[src/rtl/dm_access_ctrl_if.sv]
// dm_access_ctrl_if
//   Data-memory bus between the MEM-stage access controller and the data memory.
//   master : controller side (drives request, strobe, lanes, address, write data)
//   slave  : memory side (returns read data and the completion handshake)
//   mem_en     request active
//   mem_we     write strobe
//   mem_be     byte-lane enables
//   mem_addr   word-aligned address
//   mem_wdata  lane-replicated store data
//   mem_rdata  read data from memory
//   mem_ready  memory completes the access this cycle
interface dm_access_ctrl_if;
   logic        mem_en;
   logic        mem_we;
   logic [3:0]  mem_be;
   logic [31:0] mem_addr;
   logic [31:0] mem_wdata;
   logic [31:0] mem_rdata;
   logic        mem_ready;

   modport master (
      output mem_en, mem_we, mem_be, mem_addr, mem_wdata,
      input  mem_rdata, mem_ready
   );

   modport slave (
      input  mem_en, mem_we, mem_be, mem_addr, mem_wdata,
      output mem_rdata, mem_ready
   );
endinterface

[src/rtl/dm_access_ctrl.sv]
// dm_access_ctrl
//   MEM-stage data-memory access controller. Accepts one load/store per
//   instruction, issues it on a variable-latency memory bus, stalls the
//   pipeline until completion, extends load data and flags misaligned
//   accesses and bus timeouts.
//   Parameters: TIMEOUT (1..255) max ACCESS cycles waiting for mem_ready.
//   Ports:
//     clk, reset            clock, async active-high reset
//     req_valid, req_we     request present, 1 = store
//     st_signal, ld_signed  size (00 byte, 01 half, 10 word), load sign-extend
//     addr, wdata           byte address, right-justified store data
//     stall                 freeze upstream pipeline (combinational)
//     rdata, done           extended load result, completion pulse
//     exc_valid, exc_code   exception pulse, 01 AdEL / 10 AdES / 11 timeout
//     mem                   memory bus (master modport)
module dm_access_ctrl #(
   parameter int unsigned TIMEOUT = 15
) (
   input  logic                     clk,
   input  logic                     reset,
   input  logic                     req_valid,
   input  logic                     req_we,
   input  logic [1:0]               st_signal,
   input  logic                     ld_signed,
   input  logic [31:0]              addr,
   input  logic [31:0]              wdata,
   output logic                     stall,
   output logic [31:0]              rdata,
   output logic                     done,
   output logic                     exc_valid,
   output logic [1:0]               exc_code,
   dm_access_ctrl_if.master         mem
);

   typedef enum logic [1:0] {IDLE, ACCESS, DONE, ERR} state_e;

   localparam logic [7:0] LAST_WAIT = 8'(TIMEOUT - 1);

   state_e      state_q, state_d;
   logic [7:0]  wait_cnt_q, wait_cnt_d;
   logic        mem_en_q, mem_en_d;
   logic        mem_we_q, mem_we_d;
   logic [3:0]  mem_be_q, mem_be_d;
   logic [31:0] mem_addr_q, mem_addr_d;
   logic [31:0] mem_wdata_q, mem_wdata_d;
   logic [1:0]  size_q, size_d;
   logic [1:0]  off_q, off_d;
   logic        ld_signed_q, ld_signed_d;
   logic        store_q, store_d;
   logic [31:0] rdata_q, rdata_d;
   logic        done_q, done_d;
   logic        exc_valid_q, exc_valid_d;
   logic [1:0]  exc_code_q, exc_code_d;

   logic        misaligned;
   logic [3:0]  be_req;
   logic [31:0] wdata_rep;
   logic [31:0] rd_shifted;
   logic [31:0] rd_ext;

   // Request decode: lane enables, store replication and alignment check.
   always_comb begin
      misaligned = 1'b0;
      be_req     = '0;
      wdata_rep  = wdata;
      case (st_signal)
         2'b00: begin
            be_req    = 4'b0001 << addr[1:0];
            wdata_rep = {4{wdata[7:0]}};
         end
         2'b01: begin
            misaligned = addr[0];
            be_req     = addr[1] ? 4'b1100 : 4'b0011;
            wdata_rep  = {2{wdata[15:0]}};
         end
         2'b10: begin
            misaligned = |addr[1:0];
            be_req     = 4'b1111;
         end
         default: misaligned = 1'b1;
      endcase
   end

   // Load extension: shift the addressed lane down to bit 0, then extend.
   always_comb begin
      rd_shifted = mem.mem_rdata >> {off_q, 3'b000};
      case (size_q)
         2'b00:   rd_ext = {{24{ld_signed_q & rd_shifted[7]}},  rd_shifted[7:0]};
         2'b01:   rd_ext = {{16{ld_signed_q & rd_shifted[15]}}, rd_shifted[15:0]};
         default: rd_ext = mem.mem_rdata;
      endcase
   end

   always_comb begin
      state_d     = state_q;
      wait_cnt_d  = wait_cnt_q;
      mem_en_d    = mem_en_q;
      mem_we_d    = mem_we_q;
      mem_be_d    = mem_be_q;
      mem_addr_d  = mem_addr_q;
      mem_wdata_d = mem_wdata_q;
      size_d      = size_q;
      off_d       = off_q;
      ld_signed_d = ld_signed_q;
      store_d     = store_q;
      rdata_d     = rdata_q;
      done_d      = 1'b0;
      exc_valid_d = 1'b0;
      exc_code_d  = 2'b00;

      case (state_q)
         IDLE: begin
            if (req_valid) begin
               if (misaligned) begin
                  exc_valid_d = 1'b1;
                  exc_code_d  = req_we ? 2'b10 : 2'b01;
                  state_d     = ERR;
               end else begin
                  mem_en_d    = 1'b1;
                  mem_we_d    = req_we;
                  mem_be_d    = be_req;
                  mem_addr_d  = {addr[31:2], 2'b00};
                  mem_wdata_d = wdata_rep;
                  size_d      = st_signal;
                  off_d       = addr[1:0];
                  ld_signed_d = ld_signed;
                  store_d     = req_we;
                  wait_cnt_d  = '0;
                  state_d     = ACCESS;
               end
            end
         end
         ACCESS: begin
            // mem_ready takes priority over the timeout in the same cycle.
            if (mem.mem_ready) begin
               rdata_d  = store_q ? '0 : rd_ext;
               mem_en_d = 1'b0;
               mem_we_d = 1'b0;
               done_d   = 1'b1;
               state_d  = DONE;
            end else if (wait_cnt_q == LAST_WAIT) begin
               mem_en_d    = 1'b0;
               mem_we_d    = 1'b0;
               exc_valid_d = 1'b1;
               exc_code_d  = 2'b11;
               state_d     = ERR;
            end else begin
               wait_cnt_d = wait_cnt_q + 8'd1;
            end
         end
         DONE:    state_d = IDLE;
         default: state_d = IDLE;
      endcase
   end

   always_ff @(posedge clk or posedge reset) begin
      if (reset) begin
         state_q     <= IDLE;
         wait_cnt_q  <= '0;
         mem_en_q    <= 1'b0;
         mem_we_q    <= 1'b0;
         mem_be_q    <= '0;
         mem_addr_q  <= '0;
         mem_wdata_q <= '0;
         size_q      <= '0;
         off_q       <= '0;
         ld_signed_q <= 1'b0;
         store_q     <= 1'b0;
         rdata_q     <= '0;
         done_q      <= 1'b0;
         exc_valid_q <= 1'b0;
         exc_code_q  <= '0;
      end else begin
         state_q     <= state_d;
         wait_cnt_q  <= wait_cnt_d;
         mem_en_q    <= mem_en_d;
         mem_we_q    <= mem_we_d;
         mem_be_q    <= mem_be_d;
         mem_addr_q  <= mem_addr_d;
         mem_wdata_q <= mem_wdata_d;
         size_q      <= size_d;
         off_q       <= off_d;
         ld_signed_q <= ld_signed_d;
         store_q     <= store_d;
         rdata_q     <= rdata_d;
         done_q      <= done_d;
         exc_valid_q <= exc_valid_d;
         exc_code_q  <= exc_code_d;
      end
   end

   // Gated by reset so the pipeline is released while reset is asserted.
   assign stall = !reset && ((state_q == ACCESS) || ((state_q == IDLE) && req_valid));

   assign rdata         = rdata_q;
   assign done          = done_q;
   assign exc_valid     = exc_valid_q;
   assign exc_code      = exc_code_q;
   assign mem.mem_en    = mem_en_q;
   assign mem.mem_we    = mem_we_q;
   assign mem.mem_be    = mem_be_q;
   assign mem.mem_addr  = mem_addr_q;
   assign mem.mem_wdata = mem_wdata_q;

endmodule

[src/flat_wrapper.sv]
// flat-port wrapper written by rule: the top's interface ports become plain ports
module dm_access_ctrl_flat 
#(
   parameter int unsigned TIMEOUT = 15
)
  (clk, reset, req_valid, req_we, st_signal, ld_signed, addr, wdata, stall, rdata, done, exc_valid, exc_code, mem_mem_en, mem_mem_we, mem_mem_be, mem_mem_addr, mem_mem_wdata, mem_mem_rdata, mem_mem_ready);
  dm_access_ctrl_if mem_i ();
  input  logic clk;
  input  logic reset;
  input  logic req_valid;
  input  logic req_we;
  input  logic [1:0] st_signal;
  input  logic ld_signed;
  input  logic [31:0] addr;
  input  logic [31:0] wdata;
  output logic stall;
  output logic [31:0] rdata;
  output logic done;
  output logic exc_valid;
  output logic [1:0] exc_code;
  output wire logic [$bits(mem_i.mem_en)-1:0] mem_mem_en;
  output wire logic [$bits(mem_i.mem_we)-1:0] mem_mem_we;
  output wire logic [$bits(mem_i.mem_be)-1:0] mem_mem_be;
  output wire logic [$bits(mem_i.mem_addr)-1:0] mem_mem_addr;
  output wire logic [$bits(mem_i.mem_wdata)-1:0] mem_mem_wdata;
  input wire logic [$bits(mem_i.mem_rdata)-1:0] mem_mem_rdata;
  input wire logic [$bits(mem_i.mem_ready)-1:0] mem_mem_ready;
  assign mem_mem_en = mem_i.mem_en;
  assign mem_mem_we = mem_i.mem_we;
  assign mem_mem_be = mem_i.mem_be;
  assign mem_mem_addr = mem_i.mem_addr;
  assign mem_mem_wdata = mem_i.mem_wdata;
  assign mem_i.mem_rdata = mem_mem_rdata;
  assign mem_i.mem_ready = mem_mem_ready;
  dm_access_ctrl #(.TIMEOUT(TIMEOUT)) u_core (.clk(clk), .reset(reset), .req_valid(req_valid), .req_we(req_we), .st_signal(st_signal), .ld_signed(ld_signed), .addr(addr), .wdata(wdata), .stall(stall), .rdata(rdata), .done(done), .exc_valid(exc_valid), .exc_code(exc_code), .mem(mem_i));
endmodule
[config.mk]
export PLATFORM = asap7
export DESIGN_NAME = dm_access_ctrl_flat
export DESIGN_NICKNAME = d
export VERILOG_FILES = /design/src/rtl/dm_access_ctrl_if.sv /design/src/rtl/dm_access_ctrl.sv /design/src/flat_wrapper.sv
export SDC_FILE = /design/constraint.sdc
export NUM_CORES = 1
export LEC_CHECK = 0
export BUFFER_PORTS_ARGS = -buffer_cell BUFx2_ASAP7_75t_R
export CAP_MARGIN = 20
export CORE_ASPECT_RATIO = 1.1
export CORE_MARGIN = 1
export CORE_UTILIZATION = 40
export CORNER = TC
export CTS_CLUSTER_SIZE = 28
export DETAILED_ROUTE_END_ITERATION = 16
export MAX_ROUTING_LAYER = M5
export SYNTH_ARGS = -nofsm -noshare
export SYNTH_HDL_FRONTEND = slang
export SYNTH_SLANG_ARGS = --single-unit
[constraint.sdc]
# times in ps, capacitances in fF
create_clock -name clk -period 726 [get_ports clk]
set_clock_uncertainty 10 [all_clocks]
set_input_delay 108.9 -clock clk [delete_from_list [all_inputs] [get_ports clk]]
set_output_delay 108.9 -clock clk [all_outputs]
set_load 5 [all_outputs]
; After elaboration in Yosys (flattened, before gate mapping)
; Index checks and enable logic that the tools add are counted.
[word_totals]
in_bits = 104
reg_bits = 120
elab_cells = 82
[op_classes]
n_eq_ne = 10
bitwise = 3
n_reduce_logical = 14
n_mux = 37
shift = 2
addsub = 1
[op_table]
columns = op, n
row1 = 32-bit case mux with 2 select lines, 2
row2 = 32-bit 2-to-1 mux, 1
row3 = 8-bit 2-to-1 mux, 4
row4 = 32-bit by 5-bit right shift with 16-bit output, 1
row5 = 2-bit 2-to-1 mux, 9
row6 = 8-bit case mux with 2 select lines, 1
row7 = 1-bit 2-to-1 mux, 12
row8 = 4-bit case mux with 3 select lines, 1
row9 = 8-bit by 1-bit adder with 8-bit output (second input constant), 1
row10 = 8-bit by 4-bit equality test with 1-bit output (second input constant), 1
row11 = 2-bit != test (second input constant), 4
row12 = 2-bit case mux with 2 select lines, 2
row13 = 2-bit by 1-bit equality test with 1-bit output (second input constant), 3
row14 = 2-bit logical NOT, 3
row15 = 1-bit case mux with 2 select lines, 3
row16 = 5-bit AND reduction, 1
row17 = 4-bit 2-to-1 mux, 1
row18 = 2-bit AND reduction, 2
row19 = 4-bit AND reduction, 1
row20 = 1-bit by 2-bit left shift with 4-bit output (first input constant), 1
row21 = 3-bit by 2-bit != test with 1-bit output (second input constant), 1
row22 = 1-bit case mux with 3 select lines, 1
row23 = 3-bit AND reduction, 1
row24 = 1-bit AND, 2
row25 = other kinds (7), 8

; Longest topological paths before layout
; Gate-level depths: netlist of run 1.
[logic_depth]
depth_word = 5
ltp_mapped = 8
mapped_depth_nobuf = 6

; Worst setup path before layout of run 1
; Ideal clock, no wire load.
[synth_timing]
kind = input to output
from = input reset
to = output stall
path_buffers = 0
cell_stages = 2
setup_slack_ps = 29.3
required_time_ps = 607.1
t_arrival_ps = 577.8
cell_sequence = INVx1 > OA211x2
[synth_between]
elab_chain_cells = 2
[synth_rtl]
columns = item, line
row1 = from (decl), flat_wrapper.sv:9  ; input logic reset;
row2 = 1-bit logical NOT (no line), -
row3 = 1-bit logical AND, dm_access_ctrl.sv:193  ; assign stall = !reset && ((state_q == ACCESS) || ((state_q == IDLE) && req_valid));
row4 = to (decl), flat_wrapper.sv:16  ; output logic stall;
; Every way passes these cells.

; Worst setup path in the final report of run 1
[layout_timing]
from = register u_core.size_q[1]
to = register u_core.rdata_q[25], in the netlist u_core.rdata[25]
[layout_between]
elab_chain_cells = 3
elab_cells_between_ends = 4
cone_classes = eq/ne: 1 / mux: 2 / reduce/logical: 1
[layout_rtl]
columns = item, line
row1 = from (decl), dm_access_ctrl.sv:46  ; logic [1:0] size_q, size_d;
row2 = from (signal assigned), dm_access_ctrl.sv:181  ; size_q <= size_d;
row3 = 2-bit by 1-bit equality test with 1-bit output / 2-bit logical NOT (equally long branches), dm_access_ctrl.sv:87  ; case (size_q)
row4 = 32-bit case mux with 2 select lines (*), dm_access_ctrl.sv:87
row5 = 32-bit 2-to-1 mux (*), dm_access_ctrl.sv:136  ; rdata_d = store_q ? '0 : rd_ext;
row6 = to (signal assigned), dm_access_ctrl.sv:185  ; rdata_q <= rdata_d;
row7 = to (decl), dm_access_ctrl.sv:50  ; logic [31:0] rdata_q, rdata_d;
; Mark *: on every way between the ends. The rest lies on a longest branch, timed or not.
; A chain may end at the register's enable or synchronous reset.

==> summary.txt, run 1 <==
post-synth top area share: 0.478
max-slew violation count: 0
Tot GR Track Use: 0.124
multi-input logic area: 39.2 µm²
Fmax: 2.15 GHz
worst setup path startpoint: u_core.size_q[1]
Total Wirelength: 2410 µm
Seq/Total Area, Yosys: 0.478
Final Cycle Share: 0.641
status: complete, no violations
Hold Crit Class: in -> async
IO buf count: 208
Synth Warn #: 1
initial core utilization: 0.408
fillers: 1,402
share of cells above drive strength 1: 0.403
Vias per Instance: 6.67
Syn Inst Count: 689
PostCTS Resize Cnt: 0
overall power: 1.09 mW
die height: 18.2 µm
dpl hpwl: 1750 µm
Synth area leaders: DFFASRHQNx1 48%, OA21x2 7.3%, INVx1 6.7%, OR3x1 5.1%, OA211x2 4.0%
Synth area leader: DFFASRHQNx1
DRT iter0 DRCs: 202
Antenna Cells: 0
largest net degree at the start of global routing: 119
row count: 59
number of global-route vias before repair: 6,942
#FFs+latches synth: 120
nets: 1,097
drt first pass iters: 4
Worst Setup Start Kind: flop
wire per inst: 2.14 µm
crit path DAT: 518 ps
CTS root buffer: BUFx4
leakage power: 83.7 nW
Post-Synthesis Cell Area: 95.2 µm²
clk slew on worst S/H paths: 15 ps
VDD IR-drop max: 0.00239 V
first-pass GRT wire length: 3660 µm
worst-path fanout max: 21
final setup vio count: 0
FFs w/ async S/R, synth: 1.00
relative slew slack: 0.252
Clk Latency, worst-skew pair: 83 ps
Placed Area: 116 µm²
total gr overflow: 0
Setup TNS: 0 ps
WHS: 15.0 ps
Clock Path Buffers: 2
Finished Cell Area: 120 µm²
RD Place Congestion: 0.604
die width: 16.7 µm
H-tree levels: 4
total CTS buffers: 17
Setup Fix Bufs, Post-CTS: 0
P&R area growth vs syn: 26.4%
most frequent cell after synthesis: INVx1
Worst EP required: 779 ps
clock sink count: 120
antenna-violating nets left: 0
Reg area: 45.5 µm²
FF-to-FF Start: u_core.size_q[1]
final hold vios: 0
die area: 304 µm²
Avg Cell Area, Syn: 0.138 µm²
PD cells: 9070 mW/mm²
max-cap viol count: 0
Residual DRC: 0
io pins: 211
RSZ-0062 raised after global routing: no
element type at the critical path end: flop
crit path time final: 465 ps
CTS Hold Buffers Added: 0
core footprint: 233 µm²
Worst-Margin Slew: 239 ps
commonest cells in the netlist: 145 x INVx1, 120 x DFFASRHQNx1, 68 x OA21x2
Vias: 7,492
post-synth cell types: 38
WS Path Type: reg -> reg
clock tree from TritonCTS: done
Most used DFF post-synth: DFFASRHQNx1
[stage by stage]
stage | instances | worst slack, ps | util
6_report | 1124 | 261 | 0.516
5_1_grt | 1124 | 244 | 0.516
4_1_cts | 1124 | 266 | 0.516
3_5_place_dp | 1092 | 222 | 0.496
3_3_place_gp | 1092 | 224 | 0.496
2_1_floorplan | 809 | 29.3 | -
[power by group]
group	internal (mW)	switching (mW)
clock	0.111	0.0909
combinational	0.216	0.307
sequential	0.306	0.0612
total	0.633	0.459
[cell usage in the layout (no fill, tap or decap), types with 2 or more instances in the layout]
cell         count
AND2x2          26
AND3x1          10
AND4x1           4
AO21x1          30
AO221x1         12
AO221x2         10
AO22x1           7
AO32x1           7
AOI211x1         8
AOI21x1         22
BUFx10          16
BUFx2          209
BUFx3            2
DFFASRHQNx1    120
INVx1          144
INVx3            6
INVx4            4
INVx5            3
INVx6            3
NAND2x1         40
NAND3x1          2
NOR2x1           3
OA211x2         33
OA21x2          68
OAI21x1          8
OAI22x1          2
OR2x2           11
OR3x1           55
OR4x1            3
TIEHIx1        120
TIELOx1          2
XNOR2x2          6
[worst max-delay path: stages (launching register included)]
cell and delay, ps:
DFFASRHQNx1 108, INVx1 99, OR3x1 50, AO21x1 30
AOI211x1 84, AO221x2 53
[registers in the layout, indices dropped and copies added (netlist names)]
signal	count
u_core.mem.mem_we	1
u_core.exc_valid	1
u_core.mem.mem_wdata	32
u_core.mem.mem_be	4
u_core.mem.mem_en	1
u_core.rdata	32
u_core.wait_cnt_q	8
u_core.mem.mem_addr	30
u_core.store_q	1
u_core.ld_signed_q	1
u_core.done	1
u_core.size_q	2
u_core.state_q	2
u_core.exc_code	2
u_core.off_q	2
[routing by layer]
metal  global-route usage  routed length [µm]  vias up
M3                  0.188                1160      469
M4                 0.0317                 214      121
M7                      -                   0        -
M6                      -                   0        0
M5                 0.0365                 120        0
M2                  0.212                 919     4133
M1                      -                   -     2769
[path summary, 6_finish.rpt]
path / to / slack (ps) / cells past startpoint
worst min register to register: u_core.mem.mem_en / 47 / 1
worst max-delay path: u_core.rdata[25] / 261 / 5
worst min-delay path: u_core.mem.mem_addr[24] / 15 / 2
max in group asynchronous: u_core.rdata[19] / 559 / 3
min in group clk: u_core.exc_code[1] / 38 / 2
worst max register to register: u_core.rdata[25] / 261 / 5
[kinds of logic (layout without fill, tap and decap cells)]
logic type / count (synthesis) / count (layout) / share of synthesized area
AOI/OAI and AO/OA: 207 / 207 / 0.249
other: 2 / 122 / 0.000919
buffers and inverters: 194 / 391 / 0.110
xor gates and xnor gates: 6 / 6 / 0.0101
and+or+nand+nor: 160 / 160 / 0.153
DFF: 120 / 120 / 0.478
[cell type report]
class,instances,area share
sequential,120,0.378
multi-input combinational,373,0.326
timing repair buffer,211,0.129
inverter,148,0.0549
tie,122,0.0443
clock buffer,19,0.0300
tap,118,0.0286
clock inverter,13,0.00993
Power figures use the tool's default switching activity.
==> run 2: changes to the inputs <==
Clock period 726 ps to 475 ps, I/O delays scaled along.
==> run 2 against run 1 <==
Against the previous run: combinational power grew 58%; sequential power grew 47%; clock power grew 59%; non-clock buffer count grew 11; register-to-register slack lost 180 ps; utilization grew 0.59 points; worst setup slack lost 180 ps; first-iteration DRC count is the same; power grew 55%; die area is the same; worst hold slack lost 9.2 ps.
==> summary.txt, run 2 (synthesized netlist as in run 1, its figures left out) <==
multi-input logic area: 39.2 µm²
highest-count cells in the layout ignoring fill and taps: 211 x BUFx2, 144 x INVx1, 120 x DFFASRHQNx1, 120 x TIEHIx1, 68 x OA21x2
Hold Path Depth: 2
H-tree levels: 4
share of cells above drive strength 1: 0.409
clock tree from TritonCTS: done
critical-path cell list: OR3x2 > INVx5 > NAND2x2 > AOI211x1 > AO221x2
Residual DRC: 0
final hold vios: 0
Final Cycle Share: 0.837
Vias per Instance: 6.62
wire per inst: 2.10 µm
PD cells: 13,900 mW/mm²
Reg area: 45.5 µm²
worst-path fanout max: 32
DRT iter0 DRCs: 202
fillers: 1,345
Vias: 7,511
Setup TNS: 0 ps
number of global-route vias before repair: 6,855
crit path DAT: 450 ps
die area: 304 µm²
element type at the critical path end: flop
core footprint: 233 µm²
WS Path Type: reg -> reg
CP top delay family: compound AO/OA/AOI/OAI gates
Worst EP required: 527 ps
io pins: 211
total CTS buffers: 17
nets: 1,108
dpl hpwl: 1740 µm
most common cell after layout, fill and taps aside: BUFx2
RSZ-0062 raised after global routing: no
Fmax: 2.51 GHz
VDD IR-drop max: 0.00340 V
WHS: 5.76 ps
max-cap viol count: 0
row count: 59
P&R area growth vs syn: 27.9%
Total Wirelength: 2380 µm
IO buf count: 208
Tot GR Track Use: 0.124
antenna-violating nets left: 0
slowest library cell on the worst path: DFFASRHQNx1
clk slew on worst S/H paths: 16 ps
Clock Path Buffers: 2
relative slew slack: 0.327
Worst Setup Start Kind: flop
leakage power: 85.3 nW
die width: 16.7 µm
largest net degree at the start of global routing: 95
status: complete, no violations
Setup Fix Bufs, Post-CTS: 0
total gr overflow: 0
first-pass GRT wire length: 3660 µm
initial core utilization: 0.408
drt first pass iters: 5
CTS root buffer: BUFx4
critical path depth: 5
Largest stage delay, worst path: 91 ps
Worst-Margin Slew: 215 ps
Antenna Cells: 0
max-slew violation count: 0
RD Place Congestion: 0.600
clock sink count: 120
Crit path buffers/inverters: 1
Reg2Reg Depth: 5
die height: 18.2 µm
crit path time final: 398 ps
final setup vio count: 0
Hold Crit Class: in -> reg
Clk Latency, worst-skew pair: 83 ps
[run 2: final timing paths]
path / startpoint / end / slack (ps)
min in group asynchronous: reset / u_core.mem.mem_addr[17] / 7
setup reg to reg: u_core.state_q[0] / u_core.rdata[24] / 77
hold / removal: mem_mem_rdata[21] / u_core.rdata[21] / 6
max in group asynchronous: reset / u_core.rdata[9] / 284
setup / recovery: u_core.state_q[0] / u_core.rdata[24] / 77
hold reg to reg: u_core.rdata[0] / u_core.rdata[0] / 46
[run 2: stage by stage]
stage | util | cell area (µm²) | cells | setup slack, ps | power (mW)
5_1_grt | 0.522 | 122 | 1135 | 66.2 | 1.75
2_1_floorplan | - | 100 | 809 | 56.0 | 1.19
6_report | 0.522 | 122 | 1135 | 77.2 | 1.69
4_1_cts | 0.522 | 122 | 1135 | 80.6 | 1.70
3_3_place_gp | 0.499 | 116 | 1100 | 81.8 | 1.38
3_5_place_dp | 0.499 | 116 | 1100 | 79.2 | 1.38
[run 2: timing repair]
| action | CTS | global route |
|---|---|---|
| hold buffers | 3 | 0 |
| resized for setup | 0 | 0 |
| hold endpoints to repair | 27 | 0 |
[run 2: report_power, final]
part	switching (mW)	internal (mW)	leakage (nW)
Clock	0.140	0.181	7.09
Combinational	0.492	0.336	57.5
Sequential	0.0731	0.467	20.8
Total	0.705	0.984	85.3
[run 2: final cells by class]
class / count / share of cell area
sequential: 120 / 0.374
multi-input combinational: 373 / 0.322
timing repair buffer: 222 / 0.135
inverter: 148 / 0.0543
tie: 122 / 0.0438
clock buffer: 20 / 0.0320
tap: 118 / 0.0283
clock inverter: 12 / 0.0109
[run 2: layer usage]
metal  vias up  routed length (µm)  GRT usage
M7           -                   0          -
M6           0                   0          -
M5           0                 119     0.0339
M4         128                 236     0.0376
M3         454                1110      0.184
M2        4138                 920      0.213
M1        2791                   -          -
==> run 3: changes to the inputs <==
Clock period 475 ps to 415 ps, I/O delays scaled along.
==> run 3 against run 2 <==
Against the previous run: final cell count increased by 2.0%; power grew 15%; die area is the same; first-iteration DRC count down 7.4%; wire length increased by 1.6%; via count shrank 0.25%; largest cell class unchanged; final area grew 1.3%; utilization up 0.70 points; critical path depth decreased by 2; clock-buffer cell count unchanged.
==> summary.txt, run 3 (synthesized netlist as in run 1, its figures left out) <==
max-cap viol count: 0
relative slew slack: 0.408
Setup Fix Bufs, Post-CTS: 0
status: complete, no violations
Crit path buffers/inverters: 2
Placed Area: 117 µm²
crit path DAT: 266 ps
max-slew violation count: 0
first-pass GRT wire length: 3720 µm
GRT M3 Usage: 0.183
die height: 18.2 µm
highest-count cells in the layout ignoring fill and taps: 229 x BUFx2, 144 x INVx1, 120 x DFFASRHQNx1, 120 x TIEHIx1, 68 x OA21x2
Finished Cell Area: 123 µm²
Final Cycle Share: 0.815
Clock Path Buffers: 2
clk slew on worst S/H paths: 16 ps
leakage power: 87.2 nW
RSZ-0062 raised after global routing: no
Worst EP required: 343 ps
RR Endpoint: u_core.mem.mem_addr[18]
share of cells above drive strength 1: 0.422
row count: 59
Largest stage delay, worst path: 90 ps
final hold vios: 0
WS Path Type: reg -> out
dpl hpwl: 1810 µm
Hold Path Depth: 3
IO buf count: 208
clock sink count: 120
GR Util M4: 0.0387
core footprint: 233 µm²
Fmax: 2.96 GHz
M4 WL: 230 µm
VDD IR-drop max: 0.00381 V
Hold Startpoint: mem_mem_ready
CP top delay family: flip-flops
Worst-Margin Slew: 190 ps
total CTS buffers: 17
GRT M2 Usage: 0.225
critical-path cell list: INVx1 > OA211x2 > BUFx2
Setup TNS: 0 ps
total gr overflow: 0
slowest library cell on the worst path: DFFASRHQNx1
initial core utilization: 0.408
Antenna Cells: 0
nets: 1,131
WHS: 5.02 ps
R2R Setup Slk: 88 ps
largest net degree at the start of global routing: 63
antenna-violating nets left: 0
FF-to-FF Start: u_core.state_q[0]
DRT iter0 DRCs: 187
number of global-route vias before repair: 6,971
overall power: 1.93 mW
clock tree from TritonCTS: done
worst-path fanout max: 9
Residual DRC: 0
die area: 304 µm²
H-tree levels: 4
Total Wirelength: 2420 µm
hold path endpoint: u_core.state_q[0]
Vias per Instance: 6.47
PostCTS Resize Cnt: 0
wire per inst: 2.09 µm
most common cell after layout, fill and taps aside: BUFx2
drt first pass iters: 4
Hold Crit Class: in -> reg
CTS root buffer: BUFx4
critical path depth: 3
Tot GR Track Use: 0.127
io pins: 211
busiest grt layer: M2
element type at the critical path end: output port
routed length on M3: 1120 µm
crit path time final: 338 ps
wl on M2: 954 µm
Clk Latency, worst-skew pair: 84 ps
P&R area growth vs syn: 29.6%
Reg2Reg Depth: 5
Vias: 7,492
Worst Setup Start Kind: flop
RD Place Congestion: 0.633
PD cells: 15,700 mW/mm²
die width: 16.7 µm
final setup vio count: 0
-- run 3: where the power goes --
part	switching [mW]	internal [mW]
registers	0.0822	0.535
logic	0.566	0.387
clock network	0.161	0.204
-- run 3: worst max-delay path by stage --
stage                                         end              start
after global placement    u_core.mem.mem_addr[23]            addr[0]
after global routing                        stall  u_core.state_q[0]
after detailed placement  u_core.mem.mem_addr[18]            addr[0]
after floorplan                             stall              reset
after CTS                                   stall  u_core.state_q[0]
final                                       stall  u_core.state_q[0]
-- run 3: repair_timing --
item,CTS,global route
hold buffers,20,0
setup endpoints to repair,0,0
hold endpoints to repair,39,0
-- run 3: cell type report --
class	instances	area, µm²
clock buffers	20	3.82
clock inverters	12	1.33
fillers	1364	110
inverters	148	6.60
multi-input cells	373	39.2
flip-flops and latches	120	45.5
well taps	118	3.44
tie cells	122	5.34
repair buffers	245	18.2
-- run 3: stage by stage --
| stage | worst slack (ps) | util | instances |
|---|---|---|---|
| 2_1_floorplan | 14.0 | - | 809 |
| 3_3_place_gp | 90.0 | 0.501 | 1106 |
| 3_5_place_dp | 87.8 | 0.501 | 1106 |
| 4_1_cts | 75.3 | 0.529 | 1158 |
| 5_1_grt | 66.4 | 0.529 | 1158 |
| 6_report | 76.8 | 0.529 | 1158 |
-- run 3: per-layer routing --
layer / vias to the layer above / part of all wire
M7: - / 0
M6: 0 / 0
M5: 0 / 0.046
M4: 116 / 0.095
M3: 450 / 0.46
M2: 4089 / 0.39
M1: 2837 / -
-- run 3: tightest hold or removal path, delay by kind of cell --
| family | cells | cell delay (ps) |
|---|---|---|
| AOI/OAI and AO/OA | 1 | 24 |
| buffers and inverters | 1 | 16 |
| and+or+nand+nor | 1 | 10 |
